[config.mk]
export PLATFORM = ihp-sg13g2
export DESIGN_NAME = arbiter_n_to_1_request
export DESIGN_NICKNAME = d
export VERILOG_FILES = /design/src/rtl/arbiter_n_to_1_request.sv
export SDC_FILE = /design/constraint.sdc
export NUM_CORES = 2
export LEC_CHECK = 0
export BUFFER_PORTS_ARGS = -buffer_cell sg13g2_buf_2
export CAP_MARGIN = 30
export CORE_ASPECT_RATIO = 0.9
export CORE_MARGIN = 25
export CORE_UTILIZATION = 55
export DETAILED_ROUTE_END_ITERATION = 8
export GPL_ROUTABILITY_DRIVEN = 1
export PLACE_DENSITY = 0.74
export SETUP_SLACK_MARGIN = 0.05
export SLEW_MARGIN = 10
export SYNTH_ARGS = -nofsm -noshare
export SYNTH_HDL_FRONTEND = slang
export SYNTH_SLANG_ARGS = --single-unit
export TNS_END_PERCENT = 5
[constraint.sdc]
create_clock -name ap_clk -period 7.16 [get_ports ap_clk]
set_clock_uncertainty 0.05 [all_clocks]
set_input_delay 0.716 -clock ap_clk [delete_from_list [all_inputs] [get_ports ap_clk]]
set_output_delay 0.716 -clock ap_clk [all_outputs]
set_load 0.01 [all_outputs]
[src/rtl/arbiter_n_to_1_request.sv]
// Round-robin concentrator: per-requestor 2-entry holding buffers feed one
// fair grant per cycle into a 32-deep FWFT output FIFO.
package arbiter_n_to_1_request_pkg;
  typedef struct packed {
    logic [7:0] from;
    logic [7:0] to;
  } MemoryRoute;

  typedef struct packed {
    MemoryRoute  route;
    logic [3:0]  cmd;
    logic [31:0] address;
  } MemoryMeta;

  typedef struct packed {
    MemoryMeta   meta;
    logic [31:0] data;
  } MemoryPacketPayload;

  typedef struct packed {
    logic               valid;
    MemoryPacketPayload payload;
  } MemoryPacket;

  typedef struct packed {
    logic rd_en;
  } FIFOStateSignalsInput;

  typedef struct packed {
    logic full;
    logic prog_full;
    logic empty;
  } FIFOStateSignalsOutput;
endpackage

module arbiter_n_to_1_request
  import arbiter_n_to_1_request_pkg::*;
#(
  parameter int NUM_MEMORY_REQUESTOR = 2,
  parameter int BUFFER_DEPTH         = 2,
  parameter int FIFO_WRITE_DEPTH     = 32,
  parameter int PROG_THRESH          = 16
) (
  input  logic                            ap_clk,
  input  logic                            areset,
  input  MemoryPacket                     request_in [NUM_MEMORY_REQUESTOR],
  output logic [NUM_MEMORY_REQUESTOR-1:0] request_ready_out,
  input  FIFOStateSignalsInput            fifo_request_signals_in,
  output FIFOStateSignalsOutput           fifo_request_signals_out,
  output MemoryPacket                     request_out,
  output logic                            fifo_setup_signal
);
  localparam int N     = NUM_MEMORY_REQUESTOR;
  localparam int IDX_W = (N > 1) ? $clog2(N) : 1;
  localparam int AW    = $clog2(FIFO_WRITE_DEPTH);
  localparam logic [1:0]  BUF_FULL   = 2'(BUFFER_DEPTH);
  localparam logic [AW:0] CNT_ONE    = (AW+1)'(1);
  localparam logic [AW:0] CNT_DEPTH  = (AW+1)'(FIFO_WRITE_DEPTH);
  localparam logic [AW:0] CNT_THRESH = (AW+1)'(PROG_THRESH);

  logic [N-1:0]       eligible;
  logic [N-1:0]       pop_buf;
  MemoryPacketPayload head_payload [N];
  logic [IDX_W-1:0]   last_reg;
  logic [IDX_W-1:0]   grant_idx;
  logic               grant_any;
  logic               grant_en;
  int                 cand_idx;
  logic               grant_valid_reg;
  MemoryPacketPayload grant_payload_reg;
  logic [1:0]         rst_sync_reg;
  logic               srst;
  logic               fifo_setup_reg;
  MemoryPacketPayload fifo_mem [FIFO_WRITE_DEPTH];
  logic [AW-1:0]      fifo_wr_ptr_reg;
  logic [AW-1:0]      fifo_rd_ptr_reg;
  logic [AW:0]        fifo_count_reg;
  logic               fifo_full;
  logic               fifo_empty;
  logic               fifo_prog_full;
  logic               fifo_wr;
  logic               fifo_pop;

  generate
    for (genvar gi = 0; gi < N; gi++) begin : g_buf
      MemoryPacketPayload mem_reg [2];
      logic [1:0]         cnt_reg;
      logic               wr_ptr_reg;
      logic               rd_ptr_reg;
      logic               push;

      assign request_ready_out[gi] = (cnt_reg != BUF_FULL);
      assign push                  = request_in[gi].valid & request_ready_out[gi];
      assign eligible[gi]          = (cnt_reg != 2'd0);
      assign pop_buf[gi]           = grant_en & (grant_idx == IDX_W'(gi));
      assign head_payload[gi]      = mem_reg[rd_ptr_reg];

      always_ff @(posedge ap_clk) begin
        if (push) mem_reg[wr_ptr_reg] <= request_in[gi].payload;
      end

      always_ff @(posedge ap_clk or posedge areset) begin
        if (areset) begin
          cnt_reg    <= 2'd0;
          wr_ptr_reg <= 1'b0;
          rd_ptr_reg <= 1'b0;
        end else begin
          if (push)        wr_ptr_reg <= ~wr_ptr_reg;
          if (pop_buf[gi]) rd_ptr_reg <= ~rd_ptr_reg;
          case ({push, pop_buf[gi]})
            2'b10:   cnt_reg <= cnt_reg + 2'd1;
            2'b01:   cnt_reg <= cnt_reg - 2'd1;
            default: cnt_reg <= cnt_reg;
          endcase
        end
      end
    end
  endgenerate

  // Search starts just after the last winner so every requestor waits at most N-1 grants.
  always_comb begin
    grant_any = 1'b0;
    grant_idx = last_reg;
    cand_idx  = 0;
    for (int k = 1; k <= N; k++) begin
      cand_idx = (int'(last_reg) + k) % N;
      if (!grant_any && eligible[IDX_W'(cand_idx)]) begin
        grant_any = 1'b1;
        grant_idx = IDX_W'(cand_idx);
      end
    end
  end

  assign grant_en = grant_any & ~fifo_prog_full & ~fifo_setup_reg;

  always_ff @(posedge ap_clk or posedge areset) begin
    if (areset) begin
      last_reg          <= IDX_W'(N - 1);
      grant_valid_reg   <= 1'b0;
      grant_payload_reg <= '0;
    end else begin
      grant_valid_reg <= grant_en;
      if (grant_en) begin
        last_reg          <= grant_idx;
        grant_payload_reg <= head_payload[grant_idx];
      end
    end
  end

  // FIFO-side reset: asserted with areset, released on the second edge after it falls.
  always_ff @(posedge ap_clk or posedge areset) begin
    if (areset) begin
      rst_sync_reg   <= 2'b11;
      fifo_setup_reg <= 1'b1;
    end else begin
      rst_sync_reg   <= {rst_sync_reg[0], 1'b0};
      fifo_setup_reg <= srst;
    end
  end

  assign srst              = rst_sync_reg[1];
  assign fifo_setup_signal = fifo_setup_reg;

  assign fifo_full      = (fifo_count_reg == CNT_DEPTH);
  assign fifo_empty     = (fifo_count_reg == '0);
  assign fifo_prog_full = (fifo_count_reg >= CNT_THRESH);
  assign fifo_wr        = grant_valid_reg & ~fifo_full & ~srst;
  assign fifo_pop       = fifo_request_signals_in.rd_en & ~fifo_empty & ~srst;

  always_ff @(posedge ap_clk) begin
    if (fifo_wr) fifo_mem[fifo_wr_ptr_reg] <= grant_payload_reg;
  end

  always_ff @(posedge ap_clk or posedge areset) begin
    if (areset) begin
      fifo_wr_ptr_reg <= '0;
      fifo_rd_ptr_reg <= '0;
      fifo_count_reg  <= '0;
    end else if (srst) begin
      fifo_wr_ptr_reg <= '0;
      fifo_rd_ptr_reg <= '0;
      fifo_count_reg  <= '0;
    end else begin
      if (fifo_wr)  fifo_wr_ptr_reg <= fifo_wr_ptr_reg + 1'b1;
      if (fifo_pop) fifo_rd_ptr_reg <= fifo_rd_ptr_reg + 1'b1;
      case ({fifo_wr, fifo_pop})
        2'b10:   fifo_count_reg <= fifo_count_reg + CNT_ONE;
        2'b01:   fifo_count_reg <= fifo_count_reg - CNT_ONE;
        default: fifo_count_reg <= fifo_count_reg;
      endcase
    end
  end

  always_ff @(posedge ap_clk or posedge areset) begin
    if (areset) begin
      fifo_request_signals_out <= '{full: 1'b0, prog_full: 1'b0, empty: 1'b1};
      request_out              <= '0;
    end else begin
      fifo_request_signals_out <= '{full: fifo_full, prog_full: fifo_prog_full, empty: fifo_empty};
      request_out.valid        <= fifo_pop;
      if (fifo_pop) request_out.payload <= fifo_mem[fifo_rd_ptr_reg];
    end
  end
endmodule

== Word-level counts from Yosys, hierarchy flattened ==
Memory sizes are Yosys's and may differ from the RTL's. A register that Yosys moved wholly into a read port is not among the register bits.
Index checks and enable logic that the tools add are counted.
Operators by class
  add/subtract/negate cells: 10
  multiply operators: 0
  divide/modulo/power cells: 0
  order comparisons: 4
  equal/unequal tests: 9
  shifts and indexed selects: 0
  muxes and demuxes: 25
  bitwise logic cells: 21
  reductions and logical operators: 9
Operators by type and width (count)
  two-way mux 84 bit: 3
  two-way mux 5 bit: 4
  two-way mux 1 bit: 14
  one-hot mux 6 bit (2 select lines): 1
  adder 5 x 1 -> 5 bit (second input constant): 2
  AND 1 bit: 10
  NOT 1 bit: 10
  nonzero test 2 bit: 5
  one-hot mux 2 bit (2 select lines): 2
  adder 6 x 1 -> 6 bit (second input constant): 1
  == test 2 x 1 -> 1 bit (second input constant): 3
  == test 2 bit (second input constant): 3
  == test 6 bit (second input constant): 1
  >= comparator 6 x 5 -> 1 bit (second input constant): 1
  logical NOT 6 bit: 1
  < comparator 1 x 3 -> 1 bit (second input constant): 2
  two-way mux 6 bit: 1
  subtractor 6 x 1 -> 6 bit (second input constant): 1
  adder 2 x 1 -> 2 bit (second input constant): 2
  != test 2 bit (second input constant): 2
  subtractor 2 x 1 -> 2 bit (second input constant): 2
  nonzero test 3 bit: 1
  adder 1 bit (second input constant): 2
  >= comparator 2 bit (second input constant): 1
  other kinds (3): 3
Storage, ports and cells
  bits in registers: 117
  bits in latches: 0
  bits in writable memories: 3024
  ROM bits: 0
  input port bits: 173
  output and inout bits: 91
  word-level logic and storage cells: 103
  memories kept: 3
Memories
  fifo_mem: depth 32, bits a word 84, rd ports 1, clocked after memory_dff 1, write ports 1, line 74  | MemoryPacketPayload fifo_mem [FIFO_WRITE_DEPTH];
  g_buf[0].mem_reg: depth 2, bits a word 84, rd ports 1, clocked after memory_dff 0, write ports 1, line 86  | MemoryPacketPayload mem_reg [2];
  g_buf[1].mem_reg: depth 2, bits a word 84, rd ports 1, clocked after memory_dff 0, write ports 1, line 86

== Longest topological paths before layout ==
  depth after elaboration: 13
  gate-level depth with buffers: 13
  gate-level depth less buffers: 6

== Least setup slack after synthesis ==
Ideal clock, no wire load.
  path type: input-to-reg
  start: input port fifo_request_signals_in
  end: register fifo_count_reg[5]
  library setup time: 0.117 ns
  arrival time: 1.550 ns
  data required time: 6.993 ns
  path slack: 5.444 ns
  cell stages on the path: 8
  path buffers: 2
  path through: buf_2 -> nand2_1 -> a21o_1 -> buf_2 -> a221oi_1 -> xnor2_1 -> mux2_1 -> and2_1
On the way
  word-level cells in the longest chain between the ends: 5
  elaborated cells between the ends (all ways): 7
  those cells by class: 2 x eq/ne; 2 x mux; 2 x bitwise; 1 x reduce/logical
Ends and longest elaborated chain
  start, declared: line 48  | input FIFOStateSignalsInput fifo_request_signals_in,
  AND 1 bit (*) (2 in series): line 168  | assign fifo_pop = fifo_request_signals_in.rd_en & ~fifo_empty & ~srst;
  == test 2 x 1 -> 1 bit / == test 2 bit (equally long branches): line 186  | case ({fifo_wr, fifo_pop})
  one-hot mux 6 bit (2 select lines): line 186
  two-way mux 6 bit: line 179  | end else if (srst) begin
  end signal, assigned: line 187  | 2'b10: fifo_count_reg <= fifo_count_reg + CNT_ONE;
  end signal, assigned: line 188  | 2'b01: fifo_count_reg <= fifo_count_reg - CNT_ONE;
  end signal, assigned: line 189  | default: fifo_count_reg <= fifo_count_reg;
  end, declared: line 77  | logic [AW:0] fifo_count_reg;
Every way passes the cells marked *; elsewhere a longest branch is shown, timed or not.
A chain may end at the register's enable or synchronous reset.

==> impl_metrics.sql <==
INSERT INTO impl_metrics (metric_group, metric, value, unit) VALUES
('yosys', 'synthCells', '9863', ''),
('timing', 'slew-limit-headroom', '0.535', ''),
('global_route', 'grt_max_degree', '9', ''),
('setup_path', 'timing.critical_path.required', '7.45', 'ns'),
('clocking', 'cts_root_buffer', 'buf_16', ''),
('final_layout', 'synthToLayoutAreaGrowth', '15.6', '%'),
('pwr', 'pwr_density_cell', '173', 'nW/um^2'),
('timing', 'rsz0062_at_grt', 'false', ''),
('clocking', 'path_clk_slew', '0.02', 'ns'),
('setup_path', 'worstReg2RegStart', 'fifo_rd_ptr_reg[0]$_DFFE_PP0P_', ''),
('floorplanning', 'rows', '175', ''),
('clocking', 'cts_sinks', '3225', ''),
('final_layout', 'insertedDiodeCount', '0', ''),
('global_route', 'grt.overflow.total', '0', ''),
('timing', 'maxClockFrequency', '0.279', 'GHz'),
('yosys', 'yosys_warnings', '1', ''),
('global_route', 'grt_pass1_wl', '803000', 'um'),
('route', 'detail_route.first_pass.iterations', '7', ''),
('timing', 'postLayoutSetupSlackWorst', '3.58', 'ns'),
('route', 'vias', '86384', ''),
('clocking', 'cts_buffers', '477', ''),
('setup_path', 'end_kind', 'flop', ''),
('final_layout', 'mostFrequentLayoutCells', 'mux2_1 (3265), dfrbpq_1 (3225), tiehi (3025), buf_1 (1325), mux4_1 (635)', ''),
('global_route', 'grt_pass1_vias', '95053', ''),
('final_layout', 'area_of_all_sequential_standard_cells', '158000', 'um^2'),
('clocking', 'insertion_delay', '0.46', 'ns'),
('floorplanning', 'initial_core_util', '0.555', ''),
('timing', 'report.final.setup_viol', '0', ''),
('timing', 'finalWorstPathRequiredPeriod', '3.58', 'ns'),
('yosys', 'post_synth_instance_area', '271000', 'um^2'),
('setup_path', 'timing.critical_path.from_type', 'flop', ''),
('timing', 'drv_fanout', '0', ''),
('flow_run', 'drv_cap', '0', ''),
('global_route', 'gr-usage-all-layers', '0.122', ''),
('route', 'route.detailed.drc', '0', ''),
('floorplanning', 'boundaryPins', '264', ''),
('placed_design', 'post-place-cells', '13404', ''),
('pwr', 'max-vdd-ir-drop', '11700', 'uV'),
('timing', 'report.final.slew_viol_count', '0', ''),
('final_layout', 'filler_cell_count', '21204', ''),
('placed_design', 'place_area', '290000', 'um^2'),
('final_layout', 'final_net_count', '14056', ''),
('setup_path', 'timing_worst_setup_path_type', 'reg2reg', ''),
('route', 'avgRoutedWirePerCell', '39.7', 'um'),
('yosys', 'synth_cell_type_count', '37', ''),
('worst_hold_path', 'timing.hold.worst.class', 'reg2reg', ''),
('placed_design', 'pre_cts_slack', '3.59', 'ns'),
('worst_hold_path', 'min_delay_path_depth', '0', ''),
('floorplanning', 'design.die.area', '566000', 'um^2'),
('final_layout', 'largest_register_ffs', '2688', ''),
('route', 'ant_nets', '0', ''),
('floorplanning', 'die_w', '791', 'um'),
('clocking', 'post_cts_repair_resize_count', '0', ''),
('route', 'drc_violation_total_after_the_first_tritonroute_iteration', '3970', ''),
('clocking', 'cts-hold-fix-buffers', '0', ''),
('placed_design', 'routabilityCongestion', '0.501', ''),
('final_layout', 'post_route_cells_drive_above_1_share', '0.0591', ''),
('setup_path', 'worstPathArrival', '3.87', 'ns'),
('route', 'viasPerCell', '6.20', ''),
('global_route', 'antenna_violations_before_repair', '14', ''),
('floorplanning', 'die_span_y', '716', 'um'),
('setup_path', 'ff2ff_path_depth', '10', ''),
('clocking', 'tritoncts', 'done', ''),
('route', 'drt-total-wl', '554000', 'um'),
('floorplanning', 'tapCellCount', '0', ''),
('yosys', 'synth_seq_cells', '3225', ''),
('clocking', 'post_cts.repair.setup_buffers', '0', ''),
('run_status', 'outcome', 'completed', ''),
('final_layout', 'final_instance_area', '314000', 'um^2'),
('timing', 'tightestPinTransition', '1.17', 'ns'),
('placed_design', 'count_of_buffers_inserted_at_the_top_level_ports', '263', '');
worst max path at each step:
| stage | from | endpoint | depth (start not counted) |
|---|---|---|---|
| final | fifo_rd_ptr_reg[0]$_DFFE_PP0P_ | request_out[28]$_DFFE_PP0P_ | 10 |
| after global routing | fifo_rd_ptr_reg[0]$_DFFE_PP0P_ | request_out[52]$_DFFE_PP0P_ | 11 |
| after CTS | fifo_rd_ptr_reg[0]$_DFFE_PP0P_ | request_out[52]$_DFFE_PP0P_ | 11 |
| after detailed placement | fifo_rd_ptr_reg[0]$_DFFE_PP0P_ | request_out[52]$_DFFE_PP0P_ | 11 |
| after global placement | fifo_rd_ptr_reg[0]$_DFFE_PP0P_ | request_out[60]$_DFFE_PP0P_ | 11 |
| after floorplan | areset | fifo_count_reg[0]$_DFFE_PP0P_ | 1 |
cell type report:
type / count / area share
flip-flops and latches: 3225 / 0.503
clock inverters: 1 / 0.0000347
multi-input cells: 5539 / 0.312
tie cells: 3025 / 0.0699
repair buffers: 1597 / 0.0385
inverters: 18 / 0.000329
clock buffers: 522 / 0.0754
power by group:
group / switching (mW) / internal (mW)
Sequential: 1.25 / 27.4
Clock: 5.45 / 10.6
Combinational: 4.64 / 4.85
Total: 11.3 / 42.8
cells in the mapped netlist, drive strengths merged:
| cell | instances | area (um^2) |
|---|---|---|
| mux2 | 3265 | 59200 |
| a221oi | 46 | 668 |
| nand3b | 1 | 12.7 |
| nand2 | 206 | 1520 |
| xnor2 | 19 | 276 |
| a22oi | 42 | 456 |
| mux4 | 635 | 24200 |
| nand2b | 114 | 1050 |
| a21o | 6 | 76.2 |
| nor2 | 335 | 2450 |
| nor3 | 14 | 163 |
| or4 | 1 | 14.5 |
| nand4 | 5 | 54.4 |
| nor2b | 105 | 956 |
| and2 | 22 | 200 |
| buf | 1080 | 15300 |
| o21ai | 394 | 3570 |
| a21oi | 191 | 1740 |
| nand3 | 30 | 272 |
| inv | 18 | 103 |
| xor2 | 7 | 102 |
| dfrbpq | 3225 | 158000 |
| tiehi | 1 | 7.26 |
| nor4 | 67 | 762 |
| or2 | 34 | 308 |
stage by stage:
stage | hold slack [ns] | util
global placement | 0.136 | 0.593
CTS | 0.142 | 0.642
detailed placement | 0.134 | 0.593
floorplan | 0.134 | -
finish | 0.141 | 0.642
global route | 0.143 | 0.642
cells by family (layout without fill, tap and decap cells):
| group | Yosys count | count (layout) | share of synthesized area |
|---|---|---|---|
| buffers and inverters | 1098 | 2138 | 0.0567 |
| other | 1 | 3025 | 0.0000267 |
| muxes | 3900 | 3900 | 0.307 |
| xor gates and xnor gates | 26 | 26 | 0.00139 |
| and+or+nand+nor | 934 | 934 | 0.0286 |
| AOI/OAI and AO/OA | 679 | 679 | 0.0240 |
| DFF | 3225 | 3225 | 0.582 |
routing by layer:
layer   wire length (um)  GRT usage  vias to the layer above
Metal2            273000      0.271                    41025
Metal5               650   0.000331                        -
Metal3            270000      0.218                     1260
Metal4             10300    0.00250                       39
Metal1                 -          -                    44060
critical path, cell delays in order (launching register included):
cell	delay, ns
dfrbpq_1	0.50
buf_1	0.34
buf_1	0.35
buf_1	0.41
buf_1	0.44
buf_1	0.33
mux4_1	0.24
nor2_1	0.06
nor4_1	0.47
o21ai_1	0.14
o21ai_1	0.11
(Power assumes the default switching activity.)
